The PDK used here is ASAP7 with modified .lib files: the timing, capacitance and power values were changed, while the .lef, .gds and wire RC files are unchanged. All results below are for the modified .lib, and differ from what the original PDK gives.

<file path="config.mk">
export PLATFORM = asap7
export DESIGN_NAME = mshr_merge_queue_flat
export DESIGN_NICKNAME = d
export VERILOG_FILES = /design/src/rtl/mshr_merge_queue_if.sv /design/src/rtl/mshr_merge_queue.sv /design/src/flat_wrapper.sv
export SDC_FILE = /design/constraint.sdc
export NUM_CORES = 2
export LEC_CHECK = 0
export BUFFER_PORTS_ARGS = -buffer_cell BUFx2_ASAP7_75t_R
export CAP_MARGIN = 20
export CORE_MARGIN = 0.5
export CORE_UTILIZATION = 35
export CORNER = TC
export DETAILED_ROUTE_END_ITERATION = 8
export GPL_TIMING_DRIVEN = 0
export PLACE_DENSITY = 0.56
export SLEW_MARGIN = 20
export SYNTH_ARGS = -nofsm -noshare
export SYNTH_HDL_FRONTEND = slang
export SYNTH_SLANG_ARGS = --single-unit
export TC_NLDM_LIB_FILES = /design/modified/asap7sc7p5t_AO_RVT_TT_nldm_211120.lib /design/modified/asap7sc7p5t_INVBUF_RVT_TT_nldm_220122.lib /design/modified/asap7sc7p5t_OA_RVT_TT_nldm_211120.lib /design/modified/asap7sc7p5t_SIMPLE_RVT_TT_nldm_211120.lib /design/modified/asap7sc7p5t_SEQ_RVT_TT_nldm_220123.lib
</file>
<file path="constraint.sdc">
# times in ps, capacitances in fF
create_clock -name clk -period 409 [get_ports clk]
set_clock_uncertainty 10 [all_clocks]
set_input_delay 20.45 -clock clk [delete_from_list [all_inputs] [get_ports clk]]
set_output_delay 20.45 -clock clk [all_outputs]
set_load 2 [all_outputs]
</file>
<file path="src/rtl/mshr_merge_queue_if.sv">
// Signal bundle between the MSHR, the cache tag-check stage and the memory port.
interface mshr_merge_queue_if #(
  parameter int TAG_BITS   = 20,
  parameter int DATA_BITS  = 90,
  parameter int ENTRY_BITS = 3
);
  // valid/ready: a transfer happens on a rising edge where both are high; the
  // sender holds its payload stable while valid is high and ready is low.
  logic                      alloc_valid;
  logic                      alloc_ready;
  logic [TAG_BITS-1:0]       alloc_tag;
  logic [DATA_BITS-1:0]      alloc_data;
  logic                      alloc_rw;
  logic [ENTRY_BITS-1:0]     alloc_id;
  logic                      issue_valid;
  logic                      issue_ready;
  logic [TAG_BITS-1:0]       issue_tag;
  logic [ENTRY_BITS-1:0]     issue_id;
  logic                      fill_valid;
  logic                      fill_ready;
  logic [ENTRY_BITS-1:0]     fill_id;
  logic                      replay_valid;
  logic                      replay_ready;
  logic [TAG_BITS-1:0]       replay_tag;
  logic [DATA_BITS-1:0]      replay_data;
  logic                      replay_rw;
  logic                      replay_last;
  logic [TAG_BITS-1:0]       lookup_tag;
  logic                      lookup_hit;
  logic                      lookup_rw;
  logic [ENTRY_BITS:0]       occupancy;
  logic                      fill_err;
  logic [2*(1<<ENTRY_BITS)-1:0] dbg_entry_state;

  modport slave (
    input  alloc_valid, alloc_tag, alloc_data, alloc_rw, issue_ready,
           fill_valid, fill_id, replay_ready, lookup_tag,
    output alloc_ready, alloc_id, issue_valid, issue_tag, issue_id, fill_ready,
           replay_valid, replay_tag, replay_data, replay_rw, replay_last,
           lookup_hit, lookup_rw, occupancy, fill_err, dbg_entry_state
  );

  modport master (
    output alloc_valid, alloc_tag, alloc_data, alloc_rw, issue_ready,
           fill_valid, fill_id, replay_ready, lookup_tag,
    input  alloc_ready, alloc_id, issue_valid, issue_tag, issue_id, fill_ready,
           replay_valid, replay_tag, replay_data, replay_rw, replay_last,
           lookup_hit, lookup_rw, occupancy, fill_err, dbg_entry_state
  );
endinterface

</file>
<file path="src/rtl/mshr_merge_queue.sv">
// Miss status holding register with in-order issue and per-entry target replay.
// Define MSHR_MERGE_EN to let secondary misses merge into an in-flight entry.
module mshr_merge_queue #(
  parameter int TAG_BITS    = 20,
  parameter int DATA_BITS   = 90,
  parameter int ENTRY_BITS  = 3,
  parameter int TARGET_BITS = 2
) (
  input  logic                clk,
  input  logic                reset,
  mshr_merge_queue_if.slave   mq
);
  localparam int N  = 1 << ENTRY_BITS;
`ifdef MSHR_MERGE_EN
  localparam int T  = 1 << TARGET_BITS;
`else
  localparam int T  = 1;
`endif
  localparam int CW = TARGET_BITS + 1;
  localparam int OW = ENTRY_BITS + 1;

  typedef enum logic [1:0] {E_FREE, E_PENDING, E_ISSUED, E_FILLING} entry_state_e;

  entry_state_e          r_state     [N];
  entry_state_e          w_state_nxt [N];
  logic [TAG_BITS-1:0]   r_tag       [N];
  logic [CW-1:0]         r_cnt       [N];
  logic [DATA_BITS-1:0]  r_tdata     [N][T];
  logic                  r_trw       [N][T];
  logic [ENTRY_BITS-1:0] r_fifo      [N];
  logic [ENTRY_BITS-1:0] r_wr_ptr, r_rd_ptr;
  logic [OW-1:0]         r_fifo_cnt, r_occ;
  logic                  r_fill_act;
  logic [ENTRY_BITS-1:0] r_fill_id;
  logic [CW-1:0]         r_rp_ptr;
  logic                  r_fill_err;

  logic                  w_match, w_free_ok, w_lk_hit, w_lk_rw;
  logic [ENTRY_BITS-1:0] w_match_id, w_free_id, w_alloc_tgt_id, w_issue_id;
  logic                  w_can_merge, w_alloc_ok, w_alloc_fire, w_alloc_new;
  logic                  w_issue_valid, w_issue_fire, w_fill_fire, w_fill_ok;
  logic                  w_rp_last, w_rp_fire, w_free_fire;
  logic [DATA_BITS-1:0]  w_rp_data;
  logic                  w_rp_rw;

  // Tags are unique among busy entries, so at most one entry can match.
  // Scanning downwards leaves the lowest-index hit in the result.
  always_comb begin
    w_match    = 1'b0;
    w_match_id = '0;
    w_free_ok  = 1'b0;
    w_free_id  = '0;
    w_lk_hit   = 1'b0;
    w_lk_rw    = 1'b0;
    for (int i = N-1; i >= 0; i--) begin
      if (r_state[i] == E_FREE) begin
        w_free_ok = 1'b1;
        w_free_id = ENTRY_BITS'(i);
      end
      if (r_state[i] != E_FREE && r_tag[i] == mq.alloc_tag) begin
        w_match    = 1'b1;
        w_match_id = ENTRY_BITS'(i);
      end
      if (r_state[i] != E_FREE && r_tag[i] == mq.lookup_tag) begin
        w_lk_hit = 1'b1;
        for (int j = 0; j < T; j++)
          if (CW'(j) < r_cnt[i]) w_lk_rw = w_lk_rw | r_trw[i][j];
      end
    end
  end

`ifdef MSHR_MERGE_EN
  assign w_can_merge = (r_state[w_match_id] != E_FILLING) && (r_cnt[w_match_id] < CW'(T));
  assign w_rp_last   = (r_rp_ptr == r_cnt[r_fill_id] - CW'(1));
`else
  assign w_can_merge = 1'b0;
  assign w_rp_last   = 1'b1;
`endif

  assign w_alloc_ok     = w_match ? w_can_merge : w_free_ok;
  assign w_alloc_fire   = mq.alloc_valid && w_alloc_ok;
  assign w_alloc_new    = w_alloc_fire && !w_match;
  assign w_alloc_tgt_id = w_match ? w_match_id : w_free_id;

  assign w_issue_valid  = (r_fifo_cnt != '0);
  assign w_issue_id     = r_fifo[r_rd_ptr];
  assign w_issue_fire   = w_issue_valid && mq.issue_ready;

  assign w_fill_fire    = mq.fill_valid && !r_fill_act;
  assign w_fill_ok      = w_fill_fire && (r_state[mq.fill_id] == E_ISSUED);

  assign w_rp_fire      = r_fill_act && mq.replay_ready;
  assign w_free_fire    = w_rp_fire && w_rp_last;

  always_comb begin
    w_rp_data = '0;
    w_rp_rw   = 1'b0;
    for (int j = 0; j < T; j++) begin
      if (CW'(j) == r_rp_ptr) begin
        w_rp_data = r_tdata[r_fill_id][j];
        w_rp_rw   = r_trw[r_fill_id][j];
      end
    end
  end

  // Per-entry lifecycle: FREE -> PENDING -> ISSUED -> FILLING -> FREE.
  always_comb begin
    for (int i = 0; i < N; i++) begin
      w_state_nxt[i] = r_state[i];
      case (r_state[i])
        E_FREE:    if (w_alloc_new && w_free_id == ENTRY_BITS'(i))  w_state_nxt[i] = E_PENDING;
        E_PENDING: if (w_issue_fire && w_issue_id == ENTRY_BITS'(i)) w_state_nxt[i] = E_ISSUED;
        E_ISSUED:  if (w_fill_ok && mq.fill_id == ENTRY_BITS'(i))   w_state_nxt[i] = E_FILLING;
        E_FILLING: if (w_free_fire && r_fill_id == ENTRY_BITS'(i))  w_state_nxt[i] = E_FREE;
        default:   w_state_nxt[i] = E_FREE;
      endcase
    end
  end

  always_ff @(posedge clk or negedge reset) begin
    if (!reset) begin
      for (int i = 0; i < N; i++) begin
        r_state[i] <= E_FREE;
        r_tag[i]   <= '0;
        r_cnt[i]   <= '0;
        r_fifo[i]  <= '0;
        for (int j = 0; j < T; j++) begin
          r_tdata[i][j] <= '0;
          r_trw[i][j]   <= 1'b0;
        end
      end
      r_wr_ptr   <= '0;
      r_rd_ptr   <= '0;
      r_fifo_cnt <= '0;
      r_occ      <= '0;
      r_fill_act <= 1'b0;
      r_fill_id  <= '0;
      r_rp_ptr   <= '0;
      r_fill_err <= 1'b0;
    end else begin
      for (int i = 0; i < N; i++) r_state[i] <= w_state_nxt[i];

      if (w_alloc_fire) begin
        for (int j = 0; j < T; j++) begin
          if (CW'(j) == r_cnt[w_alloc_tgt_id]) begin
            r_tdata[w_alloc_tgt_id][j] <= mq.alloc_data;
            r_trw[w_alloc_tgt_id][j]   <= mq.alloc_rw;
          end
        end
        r_cnt[w_alloc_tgt_id] <= r_cnt[w_alloc_tgt_id] + CW'(1);
        if (!w_match) begin
          r_tag[w_free_id]  <= mq.alloc_tag;
          r_fifo[r_wr_ptr]  <= w_free_id;
          r_wr_ptr          <= r_wr_ptr + ENTRY_BITS'(1);
        end
      end

      if (w_issue_fire) r_rd_ptr <= r_rd_ptr + ENTRY_BITS'(1);
      r_fifo_cnt <= r_fifo_cnt + OW'(w_alloc_new) - OW'(w_issue_fire);
      r_occ      <= r_occ + OW'(w_alloc_new) - OW'(w_free_fire);

      if (w_fill_fire) begin
        if (w_fill_ok) begin
          r_fill_act <= 1'b1;
          r_fill_id  <= mq.fill_id;
          r_rp_ptr   <= '0;
        end else begin
          r_fill_err <= 1'b1;
        end
      end

      // A freed entry never overlaps an alloc target: FILLING entries refuse allocs.
      if (w_rp_fire) begin
        if (w_rp_last) begin
          r_fill_act       <= 1'b0;
          r_tag[r_fill_id] <= '0;
          r_cnt[r_fill_id] <= '0;
        end else begin
          r_rp_ptr <= r_rp_ptr + CW'(1);
        end
      end
    end
  end

  assign mq.alloc_ready  = w_alloc_ok;
  assign mq.alloc_id     = w_alloc_tgt_id;
  assign mq.issue_valid  = w_issue_valid;
  assign mq.issue_tag    = w_issue_valid ? r_tag[w_issue_id] : '0;
  assign mq.issue_id     = w_issue_valid ? w_issue_id : '0;
  assign mq.fill_ready   = !r_fill_act;
  assign mq.replay_valid = r_fill_act;
  assign mq.replay_tag   = r_fill_act ? r_tag[r_fill_id] : '0;
  assign mq.replay_data  = r_fill_act ? w_rp_data : '0;
  assign mq.replay_rw    = r_fill_act && w_rp_rw;
  assign mq.replay_last  = r_fill_act && w_rp_last;
  assign mq.lookup_hit   = w_lk_hit;
  assign mq.lookup_rw    = w_lk_rw;
  assign mq.occupancy    = r_occ;
  assign mq.fill_err     = r_fill_err;

  always_comb begin
    mq.dbg_entry_state = '0;
    for (int i = 0; i < N; i++) mq.dbg_entry_state[2*i +: 2] = r_state[i];
  end
endmodule

</file>
<file path="src/flat_wrapper.sv">
// flat-port wrapper written by rule: the top's interface ports become plain ports
module mshr_merge_queue_flat 
#(
  parameter int TAG_BITS    = 20,
  parameter int DATA_BITS   = 90,
  parameter int ENTRY_BITS  = 3,
  parameter int TARGET_BITS = 2
)
  (clk, reset, mq_alloc_valid, mq_alloc_tag, mq_alloc_data, mq_alloc_rw, mq_issue_ready, mq_fill_valid, mq_fill_id, mq_replay_ready, mq_lookup_tag, mq_alloc_ready, mq_alloc_id, mq_issue_valid, mq_issue_tag, mq_issue_id, mq_fill_ready, mq_replay_valid, mq_replay_tag, mq_replay_data, mq_replay_rw, mq_replay_last, mq_lookup_hit, mq_lookup_rw, mq_occupancy, mq_fill_err, mq_dbg_entry_state);
  mshr_merge_queue_if #(.TAG_BITS(TAG_BITS), .DATA_BITS(DATA_BITS), .ENTRY_BITS(ENTRY_BITS)) mq_i ();
  input  logic clk;
  input  logic reset;
  input wire logic [$bits(mq_i.alloc_valid)-1:0] mq_alloc_valid;
  input wire logic [$bits(mq_i.alloc_tag)-1:0] mq_alloc_tag;
  input wire logic [$bits(mq_i.alloc_data)-1:0] mq_alloc_data;
  input wire logic [$bits(mq_i.alloc_rw)-1:0] mq_alloc_rw;
  input wire logic [$bits(mq_i.issue_ready)-1:0] mq_issue_ready;
  input wire logic [$bits(mq_i.fill_valid)-1:0] mq_fill_valid;
  input wire logic [$bits(mq_i.fill_id)-1:0] mq_fill_id;
  input wire logic [$bits(mq_i.replay_ready)-1:0] mq_replay_ready;
  input wire logic [$bits(mq_i.lookup_tag)-1:0] mq_lookup_tag;
  output wire logic [$bits(mq_i.alloc_ready)-1:0] mq_alloc_ready;
  output wire logic [$bits(mq_i.alloc_id)-1:0] mq_alloc_id;
  output wire logic [$bits(mq_i.issue_valid)-1:0] mq_issue_valid;
  output wire logic [$bits(mq_i.issue_tag)-1:0] mq_issue_tag;
  output wire logic [$bits(mq_i.issue_id)-1:0] mq_issue_id;
  output wire logic [$bits(mq_i.fill_ready)-1:0] mq_fill_ready;
  output wire logic [$bits(mq_i.replay_valid)-1:0] mq_replay_valid;
  output wire logic [$bits(mq_i.replay_tag)-1:0] mq_replay_tag;
  output wire logic [$bits(mq_i.replay_data)-1:0] mq_replay_data;
  output wire logic [$bits(mq_i.replay_rw)-1:0] mq_replay_rw;
  output wire logic [$bits(mq_i.replay_last)-1:0] mq_replay_last;
  output wire logic [$bits(mq_i.lookup_hit)-1:0] mq_lookup_hit;
  output wire logic [$bits(mq_i.lookup_rw)-1:0] mq_lookup_rw;
  output wire logic [$bits(mq_i.occupancy)-1:0] mq_occupancy;
  output wire logic [$bits(mq_i.fill_err)-1:0] mq_fill_err;
  output wire logic [$bits(mq_i.dbg_entry_state)-1:0] mq_dbg_entry_state;
  assign mq_i.alloc_valid = mq_alloc_valid;
  assign mq_i.alloc_tag = mq_alloc_tag;
  assign mq_i.alloc_data = mq_alloc_data;
  assign mq_i.alloc_rw = mq_alloc_rw;
  assign mq_i.issue_ready = mq_issue_ready;
  assign mq_i.fill_valid = mq_fill_valid;
  assign mq_i.fill_id = mq_fill_id;
  assign mq_i.replay_ready = mq_replay_ready;
  assign mq_i.lookup_tag = mq_lookup_tag;
  assign mq_alloc_ready = mq_i.alloc_ready;
  assign mq_alloc_id = mq_i.alloc_id;
  assign mq_issue_valid = mq_i.issue_valid;
  assign mq_issue_tag = mq_i.issue_tag;
  assign mq_issue_id = mq_i.issue_id;
  assign mq_fill_ready = mq_i.fill_ready;
  assign mq_replay_valid = mq_i.replay_valid;
  assign mq_replay_tag = mq_i.replay_tag;
  assign mq_replay_data = mq_i.replay_data;
  assign mq_replay_rw = mq_i.replay_rw;
  assign mq_replay_last = mq_i.replay_last;
  assign mq_lookup_hit = mq_i.lookup_hit;
  assign mq_lookup_rw = mq_i.lookup_rw;
  assign mq_occupancy = mq_i.occupancy;
  assign mq_fill_err = mq_i.fill_err;
  assign mq_dbg_entry_state = mq_i.dbg_entry_state;
  mshr_merge_queue #(.TAG_BITS(TAG_BITS), .DATA_BITS(DATA_BITS), .ENTRY_BITS(ENTRY_BITS), .TARGET_BITS(TARGET_BITS)) u_core (.clk(clk), .reset(reset), .mq(mq_i));
endmodule
</file>
<file path="asap7_excerpts/config.mk">
# Excerpt of asap7/config.mk
# A value set with ?= is a default, which the design's own settings replace.
export DONT_USE_CELLS          = *x1p*_ASAP7* *xp*_ASAP7*
export DONT_USE_CELLS          += SDF* ICG*
export MIN_ROUTING_LAYER       ?= M2
export MIN_CLK_ROUTING_LAYER   ?= M4
export MAX_ROUTING_LAYER       ?= M7
</file>
<file path="asap7_excerpts/tech.lef">
# Excerpt of asap7/lef/asap7_tech_1x_201209.lef
LAYER M2
  TYPE ROUTING ;
  DIRECTION HORIZONTAL ;
  WIDTH 0.018 ;
  PITCH 0.045 0.036 ;
END M2
LAYER M3
  TYPE ROUTING ;
  DIRECTION VERTICAL ;
  PITCH 0.036 ;
  WIDTH 0.018 ;
END M3
LAYER M4
  TYPE ROUTING ;
  DIRECTION HORIZONTAL ;
  PITCH 0.048 ;
  WIDTH 0.024 ;
END M4
LAYER M5
  TYPE ROUTING ;
  DIRECTION VERTICAL ;
  PITCH 0.048 ;
  WIDTH 0.024 ;
END M5
LAYER M6
  TYPE ROUTING ;
  DIRECTION HORIZONTAL ;
  PITCH 0.064 ;
  WIDTH 0.032 ;
END M6
LAYER M7
  TYPE ROUTING ;
  DIRECTION VERTICAL ;
  PITCH 0.064 ;
  WIDTH 0.032 ;
  TYPE ROUTING ;
  DIRECTION VERTICAL ;
END M7
# Excerpt of asap7/lef/asap7sc7p5t_28_R_1x_220121a.lef
SITE asap7sc7p5t
  CLASS CORE ;
  SIZE 0.054 BY 0.270 ;
END asap7sc7p5t
</file>
<file path="asap7_excerpts/setRC.tcl">
# Excerpt of asap7/setRC.tcl
# kohm/um and fF/um, for estimates until the routed wires are extracted.
set_layer_rc -layer M2 -resistance 4.62311E-02 -capacitance 1.84542E-01
set_layer_rc -layer M3 -resistance 3.63251E-02 -capacitance 1.53955E-01
set_layer_rc -layer M4 -resistance 2.03083E-02 -capacitance 1.89434E-01
set_layer_rc -layer M5 -resistance 1.93005E-02 -capacitance 1.71593E-01
set_layer_rc -layer M6 -resistance 1.18619E-02 -capacitance 1.76146E-01
set_layer_rc -layer M7 -resistance 1.25311E-02 -capacitance 1.47030E-01
set_wire_rc -signal -resistance 3.23151E-02 -capacitance 1.73323E-01
set_wire_rc -clock -resistance 5.13971E-02 -capacitance 1.44549E-01
</file>
<file path="asap7_excerpts/modified/cells.lib">
/* modified .lib: these are not the original PDK's values */
/* Excerpt of the modified library that the flow read. Cells: for some kinds of gate, the type with
   the most total area after synthesis. Some cells of the worst setup path after synthesis are
   included. Delay tables are given for some arcs of that path, cut to the rows and columns near its
   slews and loads. Of an arc's conditions, only those that set its delay on the path are kept. The
   other tables are samples, cut to their first index points. Units and nominal conditions, the same
   in each file, are given once. Other cells, attributes and tables are omitted. */
/* /design/modified/asap7sc7p5t_AO_RVT_TT_nldm_211120.lib (modified) */
library (asap7sc7p5t_AO_RVT_TT_nldm_211120) {
  delay_model : table_lookup;
  capacitive_load_unit (1,ff);
  leakage_power_unit : "1pW";
  time_unit : "1ps";
  voltage_unit : "1V";
  input_threshold_pct_fall : 50;
  input_threshold_pct_rise : 50;
  nom_voltage : 0.7;
  output_threshold_pct_fall : 50;
  output_threshold_pct_rise : 50;
  slew_lower_threshold_pct_fall : 10;
  slew_lower_threshold_pct_rise : 10;
  slew_upper_threshold_pct_fall : 90;
  slew_upper_threshold_pct_rise : 90;
  lu_table_template (delay_template_7x7_x1) {
    variable_1 : input_net_transition;
    variable_2 : total_output_net_capacitance;
  }
  power_lut_template (power_template_7x7_x1) {
    variable_1 : input_transition_time;
    variable_2 : total_output_net_capacitance;
  }
  cell (AO21x1_ASAP7_75t_R) {
    area : 0.08748;
    leakage_power () {
      value : 173.506;
    }
    pin (Y) {
      direction : output;
      function : "(A1 * A2) + (B)";
      internal_power () {
        related_pin : "B";
        when : "(!A1 * !A2)";
        rise_power (power_template_7x7_x1) {
          index_1 ("5, 10, 20");
          index_2 ("0.72, 1.44, 2.88");
          values ( \
            "0.0869219, 0.0904084, 0.0932627", \
            "0.0833443, 0.0866338, 0.0895931", \
            "0.079839, 0.0826113, 0.0863457" \
          );
        }
      }
    }
    pin (A1) {
      direction : input;
      capacitance : 0.583826;
      rise_capacitance : 0.583826;
      fall_capacitance : 0.574853;
    }
    pin (A2) {
      direction : input;
      capacitance : 0.598521;
      rise_capacitance : 0.598521;
      fall_capacitance : 0.59809;
    }
    pin (B) {
      direction : input;
      capacitance : 0.599274;
      rise_capacitance : 0.592735;
      fall_capacitance : 0.599274;
    }
  }
  cell (AO22x1_ASAP7_75t_R) {
    area : 0.13122;
    pin (Y) {
      direction : output;
      function : "(A1 * A2) + (B1 * B2)";
      timing () {
        related_pin : "A1";
        timing_sense : positive_unate;
        timing_type : combinational;
        when : "(A2 * !B1 * B2)";
        cell_fall (delay_template_7x7_x1) {
          index_1 ("5, 10");
          index_2 ("0.72, 1.44");
          values ( \
            "21.1529, 23.9308", \
            "22.3443, 25.1256" \
          );
        }
      }
    }
    pin (A1) {
      direction : input;
      capacitance : 0.39195;
      rise_capacitance : 0.39195;
      fall_capacitance : 0.391373;
    }
    pin (A2) {
      direction : input;
      capacitance : 0.429005;
      rise_capacitance : 0.424472;
      fall_capacitance : 0.429005;
    }
    pin (B1) {
      direction : input;
      capacitance : 0.416779;
      rise_capacitance : 0.416779;
      fall_capacitance : 0.411168;
    }
    pin (B2) {
      direction : input;
      capacitance : 0.444614;
      rise_capacitance : 0.444614;
      fall_capacitance : 0.444401;
    }
  }
}
/* /design/modified/asap7sc7p5t_INVBUF_RVT_TT_nldm_220122.lib (modified) */
library (asap7sc7p5t_INVBUF_RVT_TT_nldm_211120) {
  lu_table_template (delay_template_7x7_x1) {
    variable_1 : input_net_transition;
    variable_2 : total_output_net_capacitance;
  }
  cell (BUFx2_ASAP7_75t_R) {
    area : 0.0729;
    leakage_power () {
      value : 170.532;
    }
    pin (Y) {
      direction : output;
      function : "A";
    }
    pin (A) {
      direction : input;
      capacitance : 0.368653;
      rise_capacitance : 0.368653;
      fall_capacitance : 0.368619;
    }
  }
  cell (BUFx6f_ASAP7_75t_R) {
    area : 0.1458;
    pin (Y) {
      direction : output;
      function : "A";
      timing () {
        related_pin : "A";
        timing_sense : positive_unate;
        timing_type : combinational;
        cell_fall (delay_template_7x7_x1) {
          index_1 ("5, 10, 20");
          index_2 ("2.88, 5.76");
          values ( \
            "9.98915, 11.4057", \
            "11.1421, 12.5598", \
            "13.3941, 14.7917" \
          );
        }
      }
    }
    pin (A) {
      direction : input;
      capacitance : 0.82998;
      rise_capacitance : 0.829166;
      fall_capacitance : 0.82998;
    }
  }
  cell (INVx1_ASAP7_75t_R) {
    area : 0.04374;
    leakage_power () {
      value : 116.13;
    }
    pin (Y) {
      direction : output;
      function : "!A";
    }
    pin (A) {
      direction : input;
      capacitance : 0.607529;
      rise_capacitance : 0.607529;
      fall_capacitance : 0.607254;
    }
  }
  cell (INVx4_ASAP7_75t_R) {
    area : 0.08748;
    pin (Y) {
      direction : output;
      function : "!A";
      timing () {
        related_pin : "A";
        timing_sense : negative_unate;
        timing_type : combinational;
        cell_rise (delay_template_7x7_x1) {
          index_1 ("10, 20, 40");
          index_2 ("5.76, 11.52");
          values ( \
            "6.66853, 10.0587", \
            "8.82026, 12.3679", \
            "11.9218, 16.5369" \
          );
        }
      }
    }
    pin (A) {
      direction : input;
      capacitance : 2.28972;
      rise_capacitance : 2.28938;
      fall_capacitance : 2.28972;
    }
  }
}
/* /design/modified/asap7sc7p5t_OA_RVT_TT_nldm_211120.lib (modified) */
library (asap7sc7p5t_OA_RVT_TT_nldm_211120) {
  lu_table_template (delay_template_7x7_x1) {
    variable_1 : input_net_transition;
    variable_2 : total_output_net_capacitance;
  }
  power_lut_template (power_template_7x7_x1) {
    variable_1 : input_transition_time;
    variable_2 : total_output_net_capacitance;
  }
  cell (OA211x2_ASAP7_75t_R) {
    area : 0.11664;
    pin (Y) {
      direction : output;
      function : "(A1 * B * C) + (A2 * B * C)";
      timing () {
        related_pin : "B";
        timing_sense : positive_unate;
        timing_type : combinational;
        when : "(A1 * !A2 * C)";
        cell_rise (delay_template_7x7_x1) {
          index_1 ("10, 20");
          index_2 ("1.44, 2.88, 5.76");
          values ( \
            "25.062, 28.7484, 34.9094", \
            "27.1907, 30.8753, 37.0302" \
          );
        }
      }
    }
    pin (A1) {
      direction : input;
      capacitance : 0.463687;
      rise_capacitance : 0.458967;
      fall_capacitance : 0.463687;
    }
    pin (A2) {
      direction : input;
      capacitance : 0.491063;
      rise_capacitance : 0.490818;
      fall_capacitance : 0.491063;
    }
    pin (B) {
      direction : input;
      capacitance : 0.374121;
      rise_capacitance : 0.374121;
      fall_capacitance : 0.368172;
    }
    pin (C) {
      direction : input;
      capacitance : 0.384231;
      rise_capacitance : 0.384231;
      fall_capacitance : 0.376063;
    }
  }
  cell (OA21x2_ASAP7_75t_R) {
    area : 0.10206;
    leakage_power () {
      value : 364.535;
    }
    pin (Y) {
      direction : output;
      function : "(A1 * B) + (A2 * B)";
      internal_power () {
        related_pin : "B";
        when : "(!A1 * A2)";
        rise_power (power_template_7x7_x1) {
          index_1 ("5, 10");
          index_2 ("1.44, 2.88, 5.76");
          values ( \
            "0.125291, 0.131346, 0.137489", \
            "0.12262, 0.128492, 0.134792" \
          );
        }
      }
    }
    pin (A1) {
      direction : input;
      capacitance : 0.52695;
      rise_capacitance : 0.519788;
      fall_capacitance : 0.52695;
    }
    pin (A2) {
      direction : input;
      capacitance : 0.555646;
      rise_capacitance : 0.554728;
      fall_capacitance : 0.555646;
    }
    pin (B) {
      direction : input;
      capacitance : 0.544021;
      rise_capacitance : 0.544021;
      fall_capacitance : 0.536855;
    }
  }
}
/* /design/modified/asap7sc7p5t_SIMPLE_RVT_TT_nldm_211120.lib (modified) */
library (asap7sc7p5t_SIMPLE_RVT_TT_nldm_211120) {
  lu_table_template (delay_template_7x7_x1) {
    variable_1 : input_net_transition;
    variable_2 : total_output_net_capacitance;
  }
  cell (AND2x2_ASAP7_75t_R) {
    area : 0.08748;
    leakage_power () {
      value : 313.053;
    }
    pin (Y) {
      direction : output;
      function : "(A * B)";
    }
    pin (A) {
      direction : input;
      capacitance : 0.401161;
      rise_capacitance : 0.401161;
      fall_capacitance : 0.390185;
    }
    pin (B) {
      direction : input;
      capacitance : 0.436847;
      rise_capacitance : 0.436601;
      fall_capacitance : 0.436847;
    }
  }
  cell (AND4x2_ASAP7_75t_R) {
    area : 0.11664;
    pin (Y) {
      direction : output;
      function : "(A * B * C * D)";
      timing () {
        related_pin : "C";
        timing_sense : positive_unate;
        timing_type : combinational;
        cell_fall (delay_template_7x7_x1) {
          index_1 ("5, 10, 20");
          index_2 ("1.44, 2.88, 5.76");
          values ( \
            "17.0294, 19.8521, 24.7435", \
            "18.6418, 21.4637, 26.35", \
            "22.1936, 24.9993, 29.9021" \
          );
        }
      }
    }
    pin (A) {
      direction : input;
      capacitance : 0.493105;
      rise_capacitance : 0.492301;
      fall_capacitance : 0.493105;
    }
    pin (B) {
      direction : input;
      capacitance : 0.457459;
      rise_capacitance : 0.457459;
      fall_capacitance : 0.448384;
    }
    pin (C) {
      direction : input;
      capacitance : 0.455407;
      rise_capacitance : 0.455407;
      fall_capacitance : 0.44524;
    }
    pin (D) {
      direction : input;
      capacitance : 0.469627;
      rise_capacitance : 0.469627;
      fall_capacitance : 0.459096;
    }
  }
  cell (FAx1_ASAP7_75t_R) {
    area : 0.20412;
    leakage_power () {
      value : 384.062;
    }
    pin (CON) {
      direction : output;
      function : "(!A * !B) + (!A * !CI) + (!B * !CI)";
      timing () {
        related_pin : "A";
        timing_sense : negative_unate;
        timing_type : combinational;
        cell_rise (delay_template_7x7_x1) {
          index_1 ("5, 10");
          index_2 ("0.72, 1.44");
          values ( \
            "16.7092, 21.6108", \
            "18.101, 23.0494" \
          );
        }
      }
    }
    pin (SN) {
      direction : output;
      function : "(A * B * !CI) + (A * !B * CI) + (!A * B * CI) + (!A * !B * !CI)";
    }
    pin (A) {
      direction : input;
      capacitance : 1.55292;
      rise_capacitance : 1.5498;
      fall_capacitance : 1.55292;
    }
    pin (B) {
      direction : input;
      capacitance : 1.6972;
      rise_capacitance : 1.69648;
      fall_capacitance : 1.6972;
    }
    pin (CI) {
      direction : input;
      capacitance : 1.27029;
      rise_capacitance : 1.26845;
      fall_capacitance : 1.27029;
    }
  }
  cell (NAND2x1_ASAP7_75t_R) {
    area : 0.08748;
    leakage_power () {
      value : 197.069;
    }
    pin (Y) {
      direction : output;
      function : "(!A) + (!B)";
      timing () {
        related_pin : "A";
        timing_sense : negative_unate;
        timing_type : combinational;
        cell_rise (delay_template_7x7_x1) {
          index_1 ("20, 40, 80");
          index_2 ("0.72, 1.44, 2.88");
          values ( \
            "10.7105, 12.7531, 16.7199", \
            "14.5054, 17.2178, 21.8587", \
            "19.85, 23.6963, 29.8874" \
          );
        }
      }
    }
    pin (A) {
      direction : input;
      capacitance : 0.81195;
      rise_capacitance : 0.81195;
      fall_capacitance : 0.782256;
    }
    pin (B) {
      direction : input;
      capacitance : 0.812071;
      rise_capacitance : 0.810851;
      fall_capacitance : 0.812071;
    }
  }
  cell (NOR2x1_ASAP7_75t_R) {
    area : 0.08748;
    leakage_power () {
      value : 210.901;
    }
    pin (Y) {
      direction : output;
      function : "(!A * !B)";
      timing () {
        related_pin : "A";
        timing_sense : negative_unate;
        timing_type : combinational;
        cell_rise (delay_template_7x7_x1) {
          index_1 ("5, 10, 20");
          index_2 ("0.72, 1.44");
          values ( \
            "8.45149, 11.0064", \
            "9.82071, 12.3957", \
            "11.9946, 14.86" \
          );
        }
      }
    }
    pin (A) {
      direction : input;
      capacitance : 0.771047;
      rise_capacitance : 0.742082;
      fall_capacitance : 0.771047;
    }
    pin (B) {
      direction : input;
      capacitance : 0.783229;
      rise_capacitance : 0.783229;
      fall_capacitance : 0.781327;
    }
  }
  cell (OR3x1_ASAP7_75t_R) {
    area : 0.08748;
    leakage_power () {
      value : 162.998;
    }
    pin (Y) {
      direction : output;
      function : "(A) + (B) + (C)";
    }
    pin (A) {
      direction : input;
      capacitance : 0.520528;
      rise_capacitance : 0.520528;
      fall_capacitance : 0.518683;
    }
    pin (B) {
      direction : input;
      capacitance : 0.486695;
      rise_capacitance : 0.476734;
      fall_capacitance : 0.486695;
    }
    pin (C) {
      direction : input;
      capacitance : 0.486946;
      rise_capacitance : 0.476056;
      fall_capacitance : 0.486946;
    }
  }
  cell (OR5x1_ASAP7_75t_R) {
    area : 0.11664;
    pin (Y) {
      direction : output;
      function : "(A) + (B) + (C) + (D) + (E)";
      timing () {
        related_pin : "E";
        timing_sense : positive_unate;
        timing_type : combinational;
        cell_fall (delay_template_7x7_x1) {
          index_1 ("5, 10");
          index_2 ("0.72, 1.44");
          values ( \
            "31.7997, 34.9901", \
            "32.5711, 35.7357" \
          );
        }
      }
    }
    pin (A) {
      direction : input;
      capacitance : 0.454662;
      rise_capacitance : 0.454662;
      fall_capacitance : 0.453461;
    }
    pin (B) {
      direction : input;
      capacitance : 0.413307;
      rise_capacitance : 0.403177;
      fall_capacitance : 0.413307;
    }
    pin (C) {
      direction : input;
      capacitance : 0.411845;
      rise_capacitance : 0.401425;
      fall_capacitance : 0.411845;
    }
    pin (D) {
      direction : input;
      capacitance : 0.4124;
      rise_capacitance : 0.402196;
      fall_capacitance : 0.4124;
    }
    pin (E) {
      direction : input;
      capacitance : 0.445231;
      rise_capacitance : 0.434288;
      fall_capacitance : 0.445231;
    }
  }
  cell (TIEHIx1_ASAP7_75t_R) {
    area : 0.04374;
    leakage_power () {
      value : 1.66598;
    }
    pin (H) {
      direction : output;
      function : "1";
    }
  }
  cell (XNOR2x1_ASAP7_75t_R) {
    area : 0.17496;
    pin (Y) {
      direction : output;
      function : "(A * B) + (!A * !B)";
      timing () {
        related_pin : "A";
        timing_sense : positive_unate;
        timing_type : combinational;
        when : "B";
        cell_fall (delay_template_7x7_x1) {
          index_1 ("5, 10");
          index_2 ("5.76, 11.52, 23.04");
          values ( \
            "27.2821, 41.0076, 68.6377", \
            "28.8612, 42.5354, 70.168" \
          );
        }
      }
    }
    pin (A) {
      direction : input;
      capacitance : 1.50436;
      rise_capacitance : 1.4715;
      fall_capacitance : 1.50436;
    }
    pin (B) {
      direction : input;
      capacitance : 1.50119;
      rise_capacitance : 1.49039;
      fall_capacitance : 1.50119;
    }
  }
  cell (XNOR2x2_ASAP7_75t_R) {
    area : 0.16038;
    leakage_power () {
      value : 475.439;
    }
    pin (Y) {
      direction : output;
      function : "(A * B) + (!A * !B)";
    }
    pin (A) {
      direction : input;
      capacitance : 0.962928;
      rise_capacitance : 0.958709;
      fall_capacitance : 0.962928;
    }
    pin (B) {
      direction : input;
      capacitance : 0.930945;
      rise_capacitance : 0.930945;
      fall_capacitance : 0.827412;
    }
  }
}
/* /design/modified/asap7sc7p5t_SEQ_RVT_TT_nldm_220123.lib (modified) */
library (asap7sc7p5t_SEQ_RVT_TT_nldm_220123) {
  lu_table_template (delay_template_7x7) {
    variable_1 : input_net_transition;
    variable_2 : total_output_net_capacitance;
  }
  power_lut_template (passive_power_template_7x1) {
    variable_1 : input_transition_time;
  }
  cell (DFFASRHQNx1_ASAP7_75t_R) {
    area : 0.37908;
    leakage_power () {
      value : 525.17;
    }
    pin (QN) {
      direction : output;
      function : "IQN";
      timing () {
        related_pin : "CLK";
        timing_sense : non_unate;
        timing_type : rising_edge;
        cell_fall (delay_template_7x7) {
          index_1 ("5, 10, 20");
          index_2 ("0.72, 1.44");
          values ( \
            "39.2372, 43.5998", \
            "40.5208, 44.8934", \
            "43.0389, 47.4127" \
          );
        }
      }
    }
    pin (CLK) {
      direction : input;
      capacitance : 0.393464;
      rise_capacitance : 0.393464;
      fall_capacitance : 0.391932;
      internal_power () {
        when : "(!D * !RESETN * !SETN * !QN)";
        rise_power (passive_power_template_7x1) {
          index_1 ("5, 10");
          values ( \
            "0.18157, 0.179593" \
          );
        }
      }
    }
    pin (D) {
      direction : input;
      capacitance : 0.477427;
      rise_capacitance : 0.477427;
      fall_capacitance : 0.474942;
    }
    pin (RESETN) {
      direction : input;
      capacitance : 0.628821;
      rise_capacitance : 0.628821;
      fall_capacitance : 0.626725;
    }
    pin (SETN) {
      direction : input;
      capacitance : 0.917532;
      rise_capacitance : 0.915654;
      fall_capacitance : 0.917532;
    }
    ff (IQN,IQNN) {
      clear : "!SETN";
      clocked_on : "CLK";
      next_state : "!D";
      preset : "!RESETN";
    }
  }
}
</file>
Results with the modified .lib:
== The excerpt's cells in the synthesized netlist ==
{| class="wikitable"
|+ Instances and area
! cell type !! number !! total area (um^2)
|-
| DFFASRHQNx1 || 971 || 368.087
|-
| AO21x1 || 727 || 63.598
|-
| OA21x2 || 573 || 58.480
|-
| BUFx2 || 768 || 55.987
|-
| NAND2x1 || 544 || 47.589
|-
| NOR2x1 || 487 || 42.603
|-
| OA211x2 || 331 || 38.608
|-
| XNOR2x2 || 174 || 27.906
|-
| AND2x2 || 206 || 18.021
|-
| OR3x1 || 165 || 14.434
|-
| INVx1 || 224 || 9.798
|-
| BUFx6f || 36 || 5.249
|-
| AO22x1 || 24 || 3.149
|-
| OR5x1 || 18 || 2.100
|-
| XNOR2x1 || 11 || 1.925
|-
| AND4x2 || 6 || 0.700
|-
| FAx1 || 2 || 0.408
|-
| INVx4 || 1 || 0.087
|-
| TIEHIx1 || 1 || 0.044
|-
| types not in the excerpt (32) || 794 || 99.392
|-
| all cells || 6063 || 858.164
|}

== Worst setup path after synthesis, arc by arc ==
No wires, ideal clock.

* Path type: reg-to-reg
* Launch clock arrival: 0.0 ps

{| class="wikitable"
|+ Arcs
! cell type !! arc !! edge in and out !! slew at the input (ps) !! fanout !! load (fF) !! cell delay (ps)
|-
| DFFASRHQNx1 || CLK->QN || rise->fall || 0.0 || 1 || 0.83 || 38.6
|-
| BUFx6f || A->Y || fall->fall || 16.7 || 7 || 4.49 || 13.4
|-
| AO22x1 || A1->Y || fall->fall || 6.2 || 1 || 0.45 || 20.4
|-
| OR5x1 || E->Y || fall->fall || 8.0 || 1 || 0.45 || 31.1
|-
| OR5x1 || E->Y || fall->fall || 9.9 || 2 || 0.97 || 33.7
|-
| OR4x1 || B->Y || fall->fall || 12.7 || 2 || 1.39 || 27.8
|-
| AND4x2 || C->Y || fall->fall || 13.2 || 4 || 2.28 || 21.4
|-
| AO21x2 || A1->Y || fall->fall || 11.4 || 7 || 6.53 || 30.8
|-
| INVx4 || A->Y || fall->rise || 23.4 || 7 || 6.29 || 9.7
|-
| NAND2x1 || A->Y || rise->fall || 11.4 || 4 || 3.19 || 11.1
|-
| OA221x2 || B1->Y || fall->fall || 17.5 || 2 || 1.57 || 31.1
|-
| OA22x2 || B2->Y || fall->fall || 12.6 || 7 || 4.12 || 30.8
|-
| BUFx6f || A->Y || fall->fall || 18.5 || 10 || 5.74 || 14.5
|-
| XNOR2x1 || A->Y || fall->fall || 7.1 || 8 || 8.19 || 33.7
|-
| NAND2x1 || A->Y || fall->rise || 47.9 || 1 || 0.37 || 14.2
|-
| OA211x2 || B->Y || rise->rise || 13.6 || 1 || 0.43 || 23.2
|-
| BUFx3 || A->Y || rise->rise || 8.9 || 1 || 0.48 || 9.5
|}

* Arrival: 395.0 ps
* Required time: 385.5 ps
* Path slack: -9.5 ps

Results with the modified .lib:
==> metrics.md <==
| Metric | Value |
|---|---|
| Status | finished with violations |
| Failing checks | slew limit, setup timing |
| Critical path arrival | just over 500 ps |
| Vias in the first global route | 58903 |
| FF-to-FF path depth | 19 |
| GP Congestion | 0.707 |
| Share of layout cells above drive strength 1 | 43.8% |
| Root buf cell | BUFx16f |
| Row Count | 183 |
| Post-synthesis cell count | 6063 |
| Synthesized cell area | 858 um2 |
| Area Overhead vs Synth | 23.6% |
| Worst Hold Class | input pin to asynchronous set/reset pin |
| #FFs+latches synth | slightly below 1000 |
| Register area | 368 um2 |
| Max Buffers Root-to-Sink | 3 |
| Type of the worst setup path | flop to flop |
| CP bufs+invs | 7 |
| Worst path max stage delay | ~44 ps |
| Slew Viols, Final | 86 |
| Clock Sinks | 971 |
| Routed WL | roughly 32000 um |
| Worst Path Max Fanout | 7 |
| Flop-to-flop setup slack | -57 ps |
| Relative slew slack | -14.0% |
| F_max | 2150 MHz |
| Max-cap violation count | 0 |
| CP cell instances | BUFx3 > AND2x4 > AO221x1 > OR4x1 > OA33x2 > AND4x1 > AO211x2 > BUFx6f > INVx5 > OR3x1 > AND5x2 > OR2x2 > BUFx6f > AND4x2 > BUFx12f > BUFx12f > BUFx12f > NOR2x1 > AO21x1 |
| Final HPWL DP | 22000 um |
| CORE AREA | 2440 um2 |
| Min Tclk post-route | 466 ps |
| Global Route M4 Usage | 5.21% |
| VDD IR max | 6.25 mV |
| CTS H-tree depth | 3 |
| Most used cell, CP | BUFx12f |
| GR Layer Usage M2 | 33.0% |
| Worst path depth | 19 |
| Vias | 71648 |
| Unrepaired setup endpoints after global routing | true |
| Dpl cells | between 7000 and 8000 |
| Via-per-instance ratio | 8.57 |
| Worst-Skew Late Latency | 57 ps |
| M3 usage | 29.6% |
| Fin area | 1060 um2 |
| Final setup fails | 1175 |
| Top delay family on crit path | simple AND/OR/NAND/NOR gates |
| Sequential-to-total area share from yosys stat | 42.9% |
| Post-Layout Cell Count | around 8400 |
| GRT Total Usage | roughly 14% |
| CP max stage cell | OA33x2 |
| Die Ht | 50.5 um |
| Total CTS buffers | 75 |
| Placed cell area | 931 um2 |
| Clock transition at path regs | 9 ps |
| Antenna viol nets, final | 0 |
| Synth top area cells | DFFASRHQNx1 43%, AO21x1 7.4%, OA21x2 6.8% |
| Hold Fails Final Rpt | 0 |
| Hold_ws | ~8.9 ps |
| Antenna diode instance count | 0 |
| Mean Syn Cell Area | ~0.14 um2 |
| Fillers | 12144 |
| Total die area | ~2600 um2 |
| Ys Warns | 1 |
| Area of the multi-input gates | between 400 and 500 um2 |
| Worst R2R End | u_core.r_tdata[653] |
| Crit path capture type | flop |
| First-pass GRT wire length | roughly 43000 um |
| Nets | 7986 |
| Leak | 1.62 uW |
| Crit path required time | 447 ps |
| Routed wire per std cell | 3.86 um |
| Crit share post-route | 114% |
| Port Buf Inserts | 180 |
| GRT busiest layer | M2 |
| R2r startpoint | u_core.mq.dbg_entry_state[5] |
| Die span in x | roughly 51 um |
| 1st-iter DRT viols | ~1900 |
| Initial Util | around a third |
| Setup ws final | -57.2 ps |
| Pin count of the biggest net entering global routing | 129 |
| P per Cell Area | between 15000 and 20000 nW/um2 |
| Grt ovf | 0 |
| Worst setup SP type | flop |
| First-pass detailed-route iteration total | 8 |
| Synth unique cells | 51 |
| Actual slew at the worst max-slew pin | between 300 and 400 ps |
| Remaining DRCs | 0 |
| CTS tree | built |
| Top-Level Pins | between 300 and 400 |
| Area leader, netlist | DFFASRHQNx1 |
| Post-synth top area share | 42.9% |
[cell usage in the layout (no fill, tap or decap), types with 22 or more instances in the layout]
cell and instances:
AO22x1 23, OA21x2 573, BUFx4 22, XNOR2x2 174, DFFASRHQNx1 971, NOR2x1 297
NOR2x2 190, OR4x1 82, AO21x1 727, INVx1 222, TIEHIx1 971, OAI21x1 42
BUFx12f 180, AND2x2 202, BUFx24 76, OR3x1 164, OAI22x1 108, BUFx3 53
AO221x1 70, BUFx2 1234, BUFx4f 34, OR2x2 25, OA211x2 331, NAND2x1 541
AND3x1 145, OA22x2 99, BUFx6f 151
[cells in the mapped netlist, drive strengths merged]
cell type  instances
OA211            331
OR2               25
AO222              5
XNOR2            185
TIEHI              1
OAI22            108
INV              227
OA221              8
AND2             207
XOR2              18
NAND3              5
OA22              99
AO32               3
OR3              165
BUF              922
AO221             71
OA21             573
AO22              24
AOI21             11
AO21             729
DFFASRHQN        971
AOI22              2
NOR3               7
AND5               9
NOR2             487
AO211              1
OAI21             42
FA                 2
AND3             148
OR5               18
NAND2            549
OA33               5
OR4               84
AND4              21
[worst max path at each step]
stage,to,startpoint
final,u_core.r_tdata[653],u_core.mq.dbg_entry_state[5]
after global routing,u_core.r_tdata[653],u_core.mq.dbg_entry_state[8]
after CTS,u_core.r_tdata[608],u_core.mq.dbg_entry_state[8]
after detailed placement,u_core.r_tdata[203],u_core.r_tag[77]
after global placement,u_core.r_tdata[33],reset
after floorplan,u_core.r_tdata[0],u_core.mq.dbg_entry_state[5]
[cell type report]
cell class / count / area share (%)
well taps: 458 / 1.26
clock inverters: 20 / 0.232
multi-input cells: 3942 / 39.1
clock buffers: 115 / 3.61
plain buffers: 904 / 8.35
tie cells: 971 / 4.00
inverters: 227 / 0.952
flip-flops and latches: 971 / 34.7
repair buffers: 752 / 7.79
[sequential cells by signal, indices dropped and copies added, names as in the netlist]
signal and count:
u_core.mq.dbg_entry_state 16, u_core.mq.fill_err 1, u_core.mq.occupancy 4, u_core.mq.replay_valid 1
u_core.r_cnt 24, u_core.r_fifo 24, u_core.r_fifo_cnt 4, u_core.r_fill_id 3
u_core.r_rd_ptr 3, u_core.r_tag 160, u_core.r_tdata 720, u_core.r_trw 8
u_core.r_wr_ptr 3
[cell families (layout without fill, tap and decap cells)]
family / after synthesis / count (layout) / share of synthesized area, %
compound gates: 2012 / 2012 / 25.1
xor+xnor: 203 / 203 / 3.81
fa+ha+maj: 2 / 2 / 0.0476
buf+inv: 1149 / 2018 / 10.1
flops: 971 / 971 / 42.9
other cells: 1 / 971 / 0.00510
simple gates: 1725 / 1725 / 18.0
[report_power, final]
| group | switching [uW] | internal [uW] |
|---|---|---|
| combinational | 5420 | 4650 |
| sequential | 751 | 3150 |
| clock | 999 | 1380 |
| total | 7170 | 9180 |
[what timing repair did]
item / CTS / global route
cloned: 38 / 38
setup endpoints to repair: 960 / 1140
setup buffers: 61 / 59
pin swaps: 24 / 60
hold buffers: 370 / 0
resized for setup: 424 / 367
hold endpoints to repair: 872 / 0
[layer usage]
layer,part of all wire (%),routed length [um],vias up
M5,3.0,974,62
M3,49,15800,6569
M4,14,4430,796
M7,0.071,23,-
M1,-,-,23051
M2,34,11000,41164
M6,0.19,61,6
[tightest hold or removal path, cell delays in order]
cell,delay (ps)
BUFx2,8
BUFx2,9
BUFx2,9
BUFx8,12
BUFx2,9
BUFx2,27
[through the flow]
step	util, %	total power [uW]	setup TNS, ps	setup WS, ps
4_1_cts	42.1	15800	-31007	-44.9
3_5_place_dp	38.1	13100	-68418	-99.6
3_3_place_gp	37.9	13100	-788209	-897
6_report	43.4	16300	-44414	-57.2
5_1_grt	43.4	16700	-51249	-60.5
2_1_floorplan	-	11000	-743	-2.73
No activity file was read; power rests on OpenSTA's default activity.
